### config.mk
export PLATFORM = asap7
export DESIGN_NAME = sim_check_sequencer_flat
export DESIGN_NICKNAME = d
export VERILOG_FILES = /design/src/rtl/sim_check_sequencer_if.sv /design/src/rtl/sim_check_sequencer.sv /design/src/flat_wrapper.sv
export SDC_FILE = /design/constraint.sdc
export NUM_CORES = 1
export LEC_CHECK = 0
export ABC_CLOCK_PERIOD_IN_PS = 650
export BUFFER_PORTS_ARGS = -buffer_cell BUFx4_ASAP7_75t_R
export CAP_MARGIN = 20
export CORE_AREA = 2 2 11.5 11.7
export CORNER = TC
export DETAILED_ROUTE_END_ITERATION = 6
export DIE_AREA = 0 0 13.5 13.7
export PLACE_DENSITY = 0.81
export SLEW_MARGIN = 15
export SYNTH_ARGS = -nofsm -noshare
export SYNTH_HDL_FRONTEND = slang
export SYNTH_SLANG_ARGS = --single-unit
### constraint.sdc
# times in ps, capacitances in fF
create_clock -name clock -period 650 [get_ports clock]
set_input_delay 130 -clock clock [delete_from_list [all_inputs] [get_ports clock]]
set_output_delay 130 -clock clock [all_outputs]
set_load 2 [all_outputs]
### src/rtl/sim_check_sequencer_if.sv
// sim_check_sequencer_if: stimulus-side bundle for sim_check_sequencer.
// Carries the run control (start, done_req) and the per-channel check strobes.
// master drives the bundle (test harness), slave receives it (sequencer).
interface sim_check_sequencer_if #(
  parameter int NUM_CH = 4
);
  logic              start;
  logic [NUM_CH-1:0] chk_valid;
  logic [NUM_CH-1:0] chk_pass;
  logic              done_req;

  modport master (output start, output chk_valid, output chk_pass, output done_req);
  modport slave  (input  start, input  chk_valid, input  chk_pass, input  done_req);
endinterface

### src/rtl/sim_check_sequencer.sv
// sim_check_sequencer: collects pass/fail checks from NUM_CH channels, counts
// RUN+DRAIN cycles, enforces a timeout and drains before a registered verdict.
// Optional macro SIM_CHECK_FINISH_EN: in non-synthesis builds, print a verdict
// line and call $finish on entry to DONE (gated by STOP_COND when defined).
// Default build (macro undefined) has status outputs only.
module sim_check_sequencer #(
  parameter  int NUM_CH       = 4,
  parameter  int CNT_W        = 16,
  parameter  int TIMEOUT      = 1000,
  parameter  int DRAIN_CYCLES = 2,
  parameter  int MAX_ERRORS   = 1,
  localparam int FW           = (NUM_CH > 1) ? $clog2(NUM_CH) : 1
) (
  input  logic                 clock,
  input  logic                 reset,
  sim_check_sequencer_if.slave chk_if,
  output logic                 busy,
  output logic                 finished,
  output logic                 passed,
  output logic                 failed,
  output logic                 timed_out,
  output logic [CNT_W-1:0]     cycle_count,
  output logic [CNT_W-1:0]     check_count,
  output logic [7:0]           error_count,
  output logic [FW-1:0]        first_fail_ch
);

  typedef enum logic [1:0] {
    ST_IDLE  = 2'd0,
    ST_RUN   = 2'd1,
    ST_DRAIN = 2'd2,
    ST_DONE  = 2'd3
  } state_t;

  localparam logic [CNT_W-1:0] CNT_MAX    = '1;
  localparam logic [CNT_W-1:0] TIMEOUT_C  = CNT_W'(TIMEOUT);
  localparam logic [7:0]       MAX_ERR_C  = 8'(MAX_ERRORS);
  // DRAIN counts down to zero, so load one less than the cycle count.
  localparam logic [3:0]       DRAIN_LOAD = (DRAIN_CYCLES > 0) ? 4'(DRAIN_CYCLES - 1) : 4'd0;

  function automatic logic [5:0] popcount(input logic [NUM_CH-1:0] v);
    logic [5:0] n;
    n = 6'd0;
    for (int i = 0; i < NUM_CH; i++) begin
      n = n + {5'd0, v[i]};
    end
    return n;
  endfunction

  function automatic logic [FW-1:0] lowest_idx(input logic [NUM_CH-1:0] v);
    logic [FW-1:0] idx;
    idx = '0;
    for (int i = NUM_CH - 1; i >= 0; i--) begin
      if (v[i]) begin
        idx = FW'(i);
      end else begin
        idx = idx;
      end
    end
    return idx;
  endfunction

  state_t            state_q, state_d;
  logic [3:0]        drain_q, drain_d;
  logic              busy_q, busy_d;
  logic              finished_q, finished_d;
  logic              passed_q, passed_d;
  logic              failed_q, failed_d;
  logic              timed_out_q, timed_out_d;
  logic [CNT_W-1:0]  cycle_q, cycle_d;
  logic [CNT_W-1:0]  check_q, check_d;
  logic [7:0]        err_q, err_d;
  logic [FW-1:0]     ffc_q, ffc_d;

  logic [NUM_CH-1:0] fail_vec_s;
  logic [5:0]        n_ok_s, n_err_s;
  logic [CNT_W:0]    cyc_sum_s, chk_sum_s;
  logic [8:0]        err_sum_s;
  logic [CNT_W-1:0]  cyc_sat_s, chk_sat_s;
  logic [7:0]        err_sat_s;
  logic              good_s;

  // Per-cycle saturating accumulation candidates, used in RUN and DRAIN.
  always_comb begin
    fail_vec_s = chk_if.chk_valid & ~chk_if.chk_pass;
    n_ok_s     = popcount(chk_if.chk_valid);
    n_err_s    = popcount(fail_vec_s);
    cyc_sum_s  = {1'b0, cycle_q} + {{CNT_W{1'b0}}, 1'b1};
    chk_sum_s  = {1'b0, check_q} + (CNT_W+1)'(n_ok_s);
    err_sum_s  = {1'b0, err_q} + {3'd0, n_err_s};
    cyc_sat_s  = cyc_sum_s[CNT_W] ? CNT_MAX : cyc_sum_s[CNT_W-1:0];
    chk_sat_s  = chk_sum_s[CNT_W] ? CNT_MAX : chk_sum_s[CNT_W-1:0];
    err_sat_s  = err_sum_s[8] ? 8'hFF : err_sum_s[7:0];
  end

  // Next-state, counter and verdict computation.
  always_comb begin
    state_d     = state_q;
    drain_d     = drain_q;
    cycle_d     = cycle_q;
    check_d     = check_q;
    err_d       = err_q;
    ffc_d       = ffc_q;
    timed_out_d = timed_out_q;
    passed_d    = passed_q;
    failed_d    = failed_q;
    good_s      = 1'b0;

    if ((state_q == ST_RUN) || (state_q == ST_DRAIN)) begin
      cycle_d = cyc_sat_s;
      check_d = chk_sat_s;
      err_d   = err_sat_s;
      // first_fail_ch latches only on the first cycle that carries an error.
      if ((err_q == 8'd0) && (n_err_s != 6'd0)) begin
        ffc_d = lowest_idx(fail_vec_s);
      end else begin
        ffc_d = ffc_q;
      end
    end else begin
      cycle_d = cycle_q;
    end

    case (state_q)
      ST_IDLE: begin
        if (chk_if.start) begin
          state_d = ST_RUN;
        end else begin
          state_d = ST_IDLE;
        end
      end
      ST_RUN: begin
        if ((err_sat_s >= MAX_ERR_C) || chk_if.done_req || (cyc_sat_s == TIMEOUT_C)) begin
          // The timeout flag is set only when it is the winning exit.
          if (!(err_sat_s >= MAX_ERR_C) && !chk_if.done_req) begin
            timed_out_d = 1'b1;
          end else begin
            timed_out_d = timed_out_q;
          end
          if (DRAIN_CYCLES == 0) begin
            state_d = ST_DONE;
          end else begin
            state_d = ST_DRAIN;
            drain_d = DRAIN_LOAD;
          end
        end else begin
          state_d = ST_RUN;
        end
      end
      ST_DRAIN: begin
        if (drain_q == 4'd0) begin
          state_d = ST_DONE;
        end else begin
          drain_d = drain_q - 4'd1;
        end
      end
      ST_DONE: begin
        state_d = ST_DONE;
      end
      default: begin
        state_d = ST_IDLE;
      end
    endcase

    // Verdict is captured on the edge that enters DONE, from the final counts.
    if ((state_q != ST_DONE) && (state_d == ST_DONE)) begin
      good_s   = (err_d == 8'd0) && !timed_out_d && (check_d != '0);
      passed_d = good_s;
      failed_d = !good_s;
    end else begin
      passed_d = passed_q;
      failed_d = failed_q;
    end

    busy_d     = (state_d == ST_RUN) || (state_d == ST_DRAIN);
    finished_d = (state_d == ST_DONE);
  end

  // State and output registers with synchronous active-low reset.
  always_ff @(posedge clock) begin
    if (!reset) begin
      state_q     <= ST_IDLE;
      drain_q     <= 4'd0;
      busy_q      <= 1'b0;
      finished_q  <= 1'b0;
      passed_q    <= 1'b0;
      failed_q    <= 1'b0;
      timed_out_q <= 1'b0;
      cycle_q     <= '0;
      check_q     <= '0;
      err_q       <= 8'd0;
      ffc_q       <= '0;
    end else begin
      state_q     <= state_d;
      drain_q     <= drain_d;
      busy_q      <= busy_d;
      finished_q  <= finished_d;
      passed_q    <= passed_d;
      failed_q    <= failed_d;
      timed_out_q <= timed_out_d;
      cycle_q     <= cycle_d;
      check_q     <= check_d;
      err_q       <= err_d;
      ffc_q       <= ffc_d;
    end
  end

  assign busy          = busy_q;
  assign finished      = finished_q;
  assign passed        = passed_q;
  assign failed        = failed_q;
  assign timed_out     = timed_out_q;
  assign cycle_count   = cycle_q;
  assign check_count   = check_q;
  assign error_count   = err_q;
  assign first_fail_ch = ffc_q;

`ifdef SIM_CHECK_FINISH_EN
`ifndef SYNTHESIS
`ifndef STOP_COND
`define STOP_COND 1'b1
`endif
  // Report the verdict and end the simulation on the edge entering DONE.
  always @(posedge clock) begin
    if (reset && (state_q != ST_DONE) && (state_d == ST_DONE)) begin
      if (`STOP_COND) begin
        $display("sim_check_sequencer %s cycle_count=%0d check_count=%0d error_count=%0d first_fail_ch=%0d",
                 good_s ? "PASS" : "FAIL", cycle_d, check_d, err_d, ffc_d);
        $finish;
      end
    end
  end
`endif
`endif

endmodule

### src/flat_wrapper.sv
// flat-port wrapper written by rule: the top's interface ports become plain ports
module sim_check_sequencer_flat 
#(
  parameter  int NUM_CH       = 4,
  parameter  int CNT_W        = 16,
  parameter  int TIMEOUT      = 1000,
  parameter  int DRAIN_CYCLES = 2,
  parameter  int MAX_ERRORS   = 1,
  localparam int FW           = (NUM_CH > 1) ? $clog2(NUM_CH) : 1
)
  (clock, reset, busy, finished, passed, failed, timed_out, cycle_count, check_count, error_count, first_fail_ch, chk_if_start, chk_if_chk_valid, chk_if_chk_pass, chk_if_done_req);
  sim_check_sequencer_if #(.NUM_CH(NUM_CH)) chk_if_i ();
  input  logic clock;
  input  logic reset;
  output logic busy;
  output logic finished;
  output logic passed;
  output logic failed;
  output logic timed_out;
  output logic [CNT_W-1:0] cycle_count;
  output logic [CNT_W-1:0] check_count;
  output logic [7:0] error_count;
  output logic [FW-1:0] first_fail_ch;
  input wire logic [$bits(chk_if_i.start)-1:0] chk_if_start;
  input wire logic [$bits(chk_if_i.chk_valid)-1:0] chk_if_chk_valid;
  input wire logic [$bits(chk_if_i.chk_pass)-1:0] chk_if_chk_pass;
  input wire logic [$bits(chk_if_i.done_req)-1:0] chk_if_done_req;
  assign chk_if_i.start = chk_if_start;
  assign chk_if_i.chk_valid = chk_if_chk_valid;
  assign chk_if_i.chk_pass = chk_if_chk_pass;
  assign chk_if_i.done_req = chk_if_done_req;
  sim_check_sequencer #(.NUM_CH(NUM_CH), .CNT_W(CNT_W), .TIMEOUT(TIMEOUT), .DRAIN_CYCLES(DRAIN_CYCLES), .MAX_ERRORS(MAX_ERRORS)) u_core (.clock(clock), .reset(reset), .chk_if(chk_if_i), .busy(busy), .finished(finished), .passed(passed), .failed(failed), .timed_out(timed_out), .cycle_count(cycle_count), .check_count(check_count), .error_count(error_count), .first_fail_ch(first_fail_ch));
endmodule
==> results of run 1 <==
## synthesized netlist by cell type
cell	instances
NOR2x1	22
OR5x1	3
AO31x2	5
AND2x2	16
AO21x1	23
AOI211x1	3
FAx1	4
AO221x1	1
OR5x2	1
AND3x1	16
BUFx3	2
AND5x1	7
INVx1	69
AO211x2	1
AOI221x1	1
AND4x2	1
OA31x2	3
AOI22x1	1
OR2x2	7
OA21x2	28
OA211x2	20
BUFx6f	4
AND2x4	1
NOR3x2	1
XOR2x2	3
NAND3x1	3
AND4x1	5
OR4x2	2
OAI22x1	1
NAND2x1	16
BUFx4f	2
AO22x1	3
XNOR2x2	15
AO32x1	2
DFFHQNx1	53
NOR3x1	2
OR4x1	16
BUFx2	14
OR3x1	18
OAI21x1	13
AOI21x1	7
## area by class of cell
cell class / instances / area (µm²)
tap: 70 / 2.04
clock inverter: 1 / 0.0729
timing repair buffer: 59 / 6.01
inverter: 69 / 3.02
clock buffer: 7 / 0.554
multi-input combinational: 271 / 30.4
fill: 460 / 31.2
sequential: 53 / 15.5
## per-layer routing
layer / GRT usage / vias up
M1: - / 1510
M2: 0.137 / 1967
M3: 0.134 / 204
M4: 0.0254 / 39
M5: 0.0150 / 0
M6: 0 / 0
M7: 0 / -
## stage by stage
step	TNS, ps	total power [mW]
floorplan	0	0.217
global placement	0	0.235
detailed placement	-21.3	0.236
CTS	0	0.275
global route	0	0.283
finish	0	0.274
## kinds of logic after synthesis
| group | after synthesis | share of synthesized area |
|---|---|---|
| and+or+nand+nor | 137 | 0.262 |
| AOI/OAI and AO/OA | 112 | 0.263 |
| buffers and inverters | 91 | 0.0988 |
| DFF | 53 | 0.304 |
| xor gates and xnor gates | 18 | 0.0567 |
| adders and majority gates | 4 | 0.0160 |
## worst reg2reg max path: cells and delay by family, from the launching register on
kind / cells / stage delay (ps)
AOI/OAI and AO/OA: 4 / 114
adders and majority gates: 1 / 79
and+or+nand+nor: 5 / 145
DFF: 1 / 71
## path summary, 6_finish.rpt
kind | start | to | slack (ps) | depth (start not counted)
worst max-delay path | chk_if_chk_valid[1] | u_core.drain_q[1] | 50 | 14
worst min register to register | u_core.check_count[15] | u_core.check_count[15] | 62 | 1
worst min-delay path | u_core.check_count[15] | u_core.check_count[15] | 62 | 1
worst max register to register | u_core.error_count[0] | u_core.drain_q[1] | 230 | 10
## power breakdown
| part | switching, mW | internal [mW] |
|---|---|---|
| registers | 0.0103 | 0.110 |
| clock network | 0.0306 | 0.0129 |
| logic | 0.0561 | 0.0535 |
| total | 0.0971 | 0.177 |
## state kept, by name, summed over array words and instances (netlist names)
| signal | flops |
|---|---|
| u_core.busy | 1 |
| u_core.check_count | 16 |
| u_core.cycle_count | 16 |
| u_core.drain_q | 4 |
| u_core.error_count | 8 |
| u_core.failed | 1 |
| u_core.finished | 1 |
| u_core.first_fail_ch | 2 |
| u_core.passed | 1 |
| u_core.state_q | 2 |
| u_core.timed_out | 1 |
==> flow_summary.ini, run 1 <==
[sta]
fin_skew_ps = 6.44
finalHoldViolCount = 0
setup_viol_count_final = 0
min_period_ps = 600
finalMaxSlewViolations = 0
fin_ws_ps = 50.4
slew_headroom = 0.648
rsz0062_at_grt = no
hold-worst-slack_ps = 62.4
period_share = 0.922
tightest_slew_ps = 113
fmax_ghz = 1.67

[floorplanning]
initial_core_util = 0.573
die_height_um = 13.7
coreArea_um2 = 88.8
die_x_um = 13.5
rows = 35
dieArea_um2 = 185
num_io_pins = 59

[place]
place_congestion = 0.539
place_inst = 522
pre_cts_slack_ps = -13.6
port-buffer-count = 58
dpl_cell_area_um2 = 56.9
hpwl_um = 772

[logic_synthesis]
syn_area_um2 = 50.9
yosys.area.top_type = DFFHQNx1
ys_ff_latch = 53
synth_area_per_cell_um2 = 0.123
synth_nets = 431
yosysSeqAreaShare = 0.304
synth_top_area_frac = 0.304
synth.distinct_cells = 41
synth_warnings = 1
synthesis.instances = 415
synth_area_leaders = DFFHQNx1 (30%), INVx1 (5.9%), OA21x2 (5.6%)

[layout]
nets = 475
final_cell_mix = INVx1 (69), BUFx4 (58), DFFHQNx1 (53), OA21x2 (28), AO21x1 (23)
final_cells = 530
layout-drive-gt1-share = 0.372
n_antenna_cell = 0
design_area_um2 = 57.6
final_util = 0.648
layout_commonest_cell = INVx1
syn_to_final_growth_pct = 13.1

[grt]
grt_max_degree = 49
gr-usage-all-layers = 0.0643
grt_pass1_wl_mm = 1.63
grt_pass1_vias = 3533
globalRouteOverflowTotal = 0

[drt]
firstDrtPassIters = 3
drt_wl_total_um = 988
drc = 0
drt_iter0_markers = 114
viasPerCell = 7.02
vias = 3720
route.antenna.remaining_nets = 0
drt-m2-wl_um = 372
highest-signal-layer = M5
wl_m4_um = 94
wl_m3_um = 494
wl_per_cell_um = 1.86

[cts]
hold_buffers = 0
htree_levels = 2
clockBufferDepth = 2
cts_root_buf = BUFx2
cts.sinks = 53
numCtsBuffers = 5
clock_latency_ps = 59
postCtsSetupBuffers = 0
cts_resized = 0
cts_tree = done
clk_pin_slew_ps = 47

[worst_setup_path]
cp.required_ps = 695
critPathBufInv = 3
cp-end-kind = register
crit_chain = BUFx4 -> INVx1 -> NOR2x1 -> FAx1 -> INVx1 -> OR4x1 -> AND2x4 -> FAx1 -> OR3x1 -> AO211x2 -> AOI211x1 -> NOR2x1 -> NAND2x1 -> AO32x1
path_delay_family = simple AND/OR/NAND/NOR gates
start_kind = primary input
critPathKind = primary input to register
worst_path_max_delay_cell = FAx1
crit_arrival_ps = 645
critPathMaxFanout = 5
critPathMaxStageDelay_ps = 79

[pwr]
vdd_drop_max_mv = 1.57
leakagePower_nw = 57.5
p_per_area_nw_per_um2 = 4760

[job]
drv_cap = 0

[run_status]
status = finished, final reports clean

[worst_hold_path]
hold_class = register to register
(Power assumes the default switching activity.)
==> run 2: changes to the inputs <==
BUFFER_PORTS_ARGS = unset   (was -buffer_cell BUFx4_ASAP7_75t_R)
DONT_BUFFER_PORTS = 1   (was unset)
PLACE_DENSITY = 0.75   (was 0.81)
==> flow_summary.ini, run 2 (synthesized netlist as in run 1, its figures left out) <==
[run_status]
status = finished, final reports clean

[drt]
drc = 0
vias = 3495
firstDrtPassIters = 4
viasPerCell = 7.40
route.antenna.remaining_nets = 0
drt_iter0_markers = 169
drt_wl_total_um = 975
wl_per_cell_um = 2.07

[sta]
slew_headroom = 0.630
fin_skew_ps = 7.75
fmax_ghz = 1.74
min_period_ps = 574
rsz0062_at_grt = no
period_share = 0.884
finalMaxSlewViolations = 0
fin_tns_setup_ps = 0
finalHoldViolCount = 0
setup_viol_count_final = 0
tightest_slew_ps = 118

[worst_setup_path]
cp.required_ps = 695
r2r_cells = 10
cp-end-kind = register
start_kind = primary input
critPathMaxStageDelay_ps = 78
rrSetupSlack_ps = 223
critPathKind = primary input to register
worst_path_max_delay_cell = FAx1
critPathMaxFanout = 5
reg2reg_to = u_core.drain_q[1]
path_delay_family = simple AND/OR/NAND/NOR gates
crit_arrival_ps = 619
critPathBufInv = 2
r2r-start = u_core.error_count[0]
crit_chain = INVx1 -> NOR2x1 -> FAx1 -> INVx1 -> OR4x1 -> AND2x4 -> FAx1 -> OR3x1 -> AO211x2 -> AOI211x1 -> NOR2x1 -> NAND2x1 -> AO32x1

[layout]
layout-drive-gt1-share = 0.281
nFillCells = 483
syn_to_final_growth_pct = 2.15
layout_commonest_cell = INVx1
final_cell_mix = INVx1 (69), DFFHQNx1 (53), OA21x2 (28), AO21x1 (23), NOR2x1 (22)
nets = 417
n_antenna_cell = 0

[grt]
grt_pass1_wl_mm = 1.53
grt_pass1_vias = 3071
gr-usage-all-layers = 0.0616
globalRouteOverflowTotal = 0
grt_max_degree = 49

[floorplanning]
rows = 35
dieArea_um2 = 185
coreArea_um2 = 88.8
num_io_pins = 59
initial_core_util = 0.573
die_height_um = 13.7
die_x_um = 13.5

[place]
port-buffer-count = 0
hpwl_um = 739
place_congestion = 0.561

[cts]
cts_root_buf = BUFx2
postCtsSetupBuffers = 0
cts_resized = 0
clk_pin_slew_ps = 50
clockBufferDepth = 2
htree_levels = 2
cts_tree = done
clock_latency_ps = 61
hold_buffers = 0
cts.sinks = 53
numCtsBuffers = 5

[job]
drv_cap = 0

[worst_hold_path]
hold_class = register to register
hold_start = u_core.check_count[15]
whs_path_depth = 1
whs_endpoint = u_core.check_count[15]

[pwr]
vdd_drop_max_mv = 1.43
leakagePower_nw = 46.6
p_per_area_nw_per_um2 = 5280
total_power_mw = 0.274
run 2: changes by cell type in the layout (fill, tap and decap cells not counted):
cell    delta
BUFx2      -1
BUFx24     +1
BUFx4     -58
BUFx4f     -1
INVx5      +1
run 2: layout make-up:
class                      instances  area, µm²  area share
timing repair buffer               1     0.0875     0.00168
tap                               70       2.04      0.0392
clock inverter                     2      0.175     0.00336
sequential                        53       15.5       0.297
multi-input combinational        271       30.4       0.585
inverter                          69       3.02      0.0580
clock buffer                       6      0.802      0.0154
run 2: routing by layer:
| metal | wire, µm | track usage | share of wire | up-vias |
|---|---|---|---|---|
| M1 | - | - | - | 1394 |
| M2 | 378 | 0.148 | 0.39 | 1834 |
| M3 | 453 | 0.114 | 0.46 | 225 |
| M4 | 118 | 0.0293 | 0.12 | 42 |
| M5 | 25 | 0.0101 | 0.026 | 0 |
| M6 | 0 | 0 | 0 | 0 |
| M7 | 0 | 0 | 0 | - |
run 2: worst max-delay path by stage:
stage	start	endpoint	slack (ps)	depth (start not counted)
finish	chk_if_chk_valid[1]	u_core.drain_q[1]	76	13
global route	chk_if_chk_valid[1]	u_core.drain_q[1]	51	13
CTS	chk_if_chk_valid[1]	u_core.drain_q[1]	81	13
detailed placement	chk_if_chk_valid[1]	u_core.drain_q[1]	15	13
global placement	chk_if_chk_valid[1]	u_core.drain_q[1]	29	13
floorplan	chk_if_chk_valid[1]	u_core.drain_q[1]	49	14
run 2: report_power, final:
part           internal [mW]  switching, mW
registers              0.110         0.0105
logic                 0.0430         0.0527
clock network         0.0249         0.0329
run 2: metrics by stage:
step / hold WS (ps) / area (µm²) / utilization / setup slack, ps / std cells
6_report: 62.2 / 52.0 / 0.586 / 75.7 / 472
5_1_grt: 58.6 / 52.0 / 0.586 / 51.4 / 472
4_1_cts: 62.7 / 52.0 / 0.586 / 80.7 / 472
3_5_place_dp: 63.3 / 51.0 / 0.575 / 14.9 / 464
3_3_place_gp: 62.8 / 51.0 / 0.575 / 29.4 / 464
2_1_floorplan: 59.6 / 50.9 / - / 48.5 / 415
==> run 3: changes to the inputs <==
CORE_AREA = 1 1 10.5 10.7   (was 2 2 11.5 11.7)
DIE_AREA = 0 0 11.5 11.7   (was 0 0 13.5 13.7)
==> flow_summary.ini, run 3 (synthesized netlist as in run 1, its figures left out) <==
[sta]
tightest_slew_ps = 116
fmax_ghz = 1.74
fin_tns_setup_ps = 0
period_share = 0.884
finalMaxSlewViolations = 0
setup_viol_count_final = 0
slew_headroom = 0.639
min_period_ps = 575
finalHoldViolCount = 0
rsz0062_at_grt = no
fin_skew_ps = 7.94

[worst_setup_path]
path_delay_family = simple AND/OR/NAND/NOR gates
critPathBufInv = 2
cp-end-kind = register
worst_path_max_delay_cell = FAx1
crit_chain = INVx1 -> NOR2x1 -> FAx1 -> INVx1 -> OR4x1 -> AND2x4 -> FAx1 -> OR3x1 -> AO211x2 -> AOI211x1 -> NOR2x1 -> NAND2x1 -> AO32x1
critPathKind = primary input to register
cp.required_ps = 698
critPathMaxStageDelay_ps = 80
crit_arrival_ps = 622
start_kind = primary input
critPathMaxFanout = 5

[layout]
final_cell_mix = INVx1 (69), DFFHQNx1 (53), OA21x2 (28), AO21x1 (23), NOR2x1 (22)
design_area_um2 = 51.7
n_antenna_cell = 0
layout-drive-gt1-share = 0.281
nets = 417
final_cells = 472
layout_commonest_cell = INVx1
syn_to_final_growth_pct = 1.58

[cts]
htree_levels = 2
cts_tree = done
clk_pin_slew_ps = 54
cts.sinks = 53
clock_latency_ps = 62
numCtsBuffers = 5
postCtsSetupBuffers = 0
cts_resized = 0
cts_root_buf = BUFx2
clockBufferDepth = 2
hold_buffers = 0

[drt]
drc = 0
drt_iter0_markers = 64
firstDrtPassIters = 4
wl_m3_um = 428
drt-m2-wl_um = 362
highest-signal-layer = M5
drt_wl_total_um = 907
viasPerCell = 7.53
vias = 3556
route.antenna.remaining_nets = 0
wl_per_cell_um = 1.92
wl_m4_um = 86

[floorplanning]
dieArea_um2 = 135
rows = 35
die_height_um = 11.7
num_io_pins = 59
coreArea_um2 = 89.3
die_x_um = 11.5
initial_core_util = 0.570

[pwr]
comb_power_share = 0.363
total_power_mw = 0.262
leakagePower_nw = 46.1
switchingPower_mw = 0.0975
vdd_drop_max_mv = 1.58
p_int_mw = 0.165
pwr-share-seq = 0.461
power.share.switching = 0.372
p_per_area_nw_per_um2 = 5070
p_clk_frac = 0.175

[grt]
grt_pass1_wl_mm = 1.46
gr-usage-all-layers = 0.0816
grt_max_degree = 49
globalRouteOverflowTotal = 0
grt_pass1_vias = 3212

[job]
drv_cap = 0

[place]
place_congestion = 0.556
port-buffer-count = 0
place_inst = 464
dpl_cell_area_um2 = 51.0
hpwl_um = 686

[worst_hold_path]
hold_class = primary input to register

[run_status]
status = finished, final reports clean
## run 3: cell types whose count changed in the layout (fill, tap and decap cells not counted)
cell / previous run / this run
BUFx24: 1 / 0
INVx3: 1 / 0
INVx5: 1 / 2
INVx6: 0 / 1
## run 3: cell type report
cell class	instances	area [µm²]
Tap cell	70	2.04
Multi-Input combinational cell	271	30.4
Inverter	69	3.02
Clock buffer	5	0.365
Clock inverter	3	0.321
Sequential cell	53	15.5
Timing Repair Buffer	1	0.0875
Fill cell	478	37.6
## run 3: worst register-to-register path, stage delays in order, from the launching register on
cell and delay (ps):
DFFHQNx1 73, OR2x2 29, AO21x1 28, AND2x4 25, FAx1 78, OR3x1 40
AO211x2 26, AOI211x1 36, NOR2x1 31, NAND2x1 19, AO32x1 25
## run 3: worst paths after layout
check | to | slack, ps | from | cells past startpoint
max reg2reg | u_core.drain_q[1] | 227 | u_core.error_count[0] | 10
min reg2reg | u_core.check_count[15] | 62 | u_core.check_count[15] | 1
max | u_core.drain_q[1] | 75 | chk_if_chk_valid[1] | 13
min | u_core.cycle_count[14] | 61 | reset | 1
## run 3: layer usage
metal  GRT usage  vias to the layer above
M1             -                     1395
M2         0.186                     1905
M3         0.163                      219
M4        0.0291                       37
M5        0.0198                        0
M6             0                        0
M7             0                        -
## run 3: through the flow
stage	hold slack [ps]	util	worst slack, ps
floorplan	59.6	-	48.5
global route	59.2	0.579	60.0
detailed placement	63.1	0.571	12.8
global placement	63.0	0.571	29.5
finish	61.4	0.579	75.2
CTS	59.2	0.579	81.2
## run 3: power by group through the flow
stage	logic, mW	clock network [mW]	registers [mW]
2_1_floorplan	0.0957	0	0.121
3_3_place_gp	0.0947	0	0.125
3_5_place_dp	0.0953	0	0.125
4_1_cts	0.0955	0.0465	0.121
5_1_grt	0.0998	0.0492	0.122
6_report	0.0953	0.0459	0.121
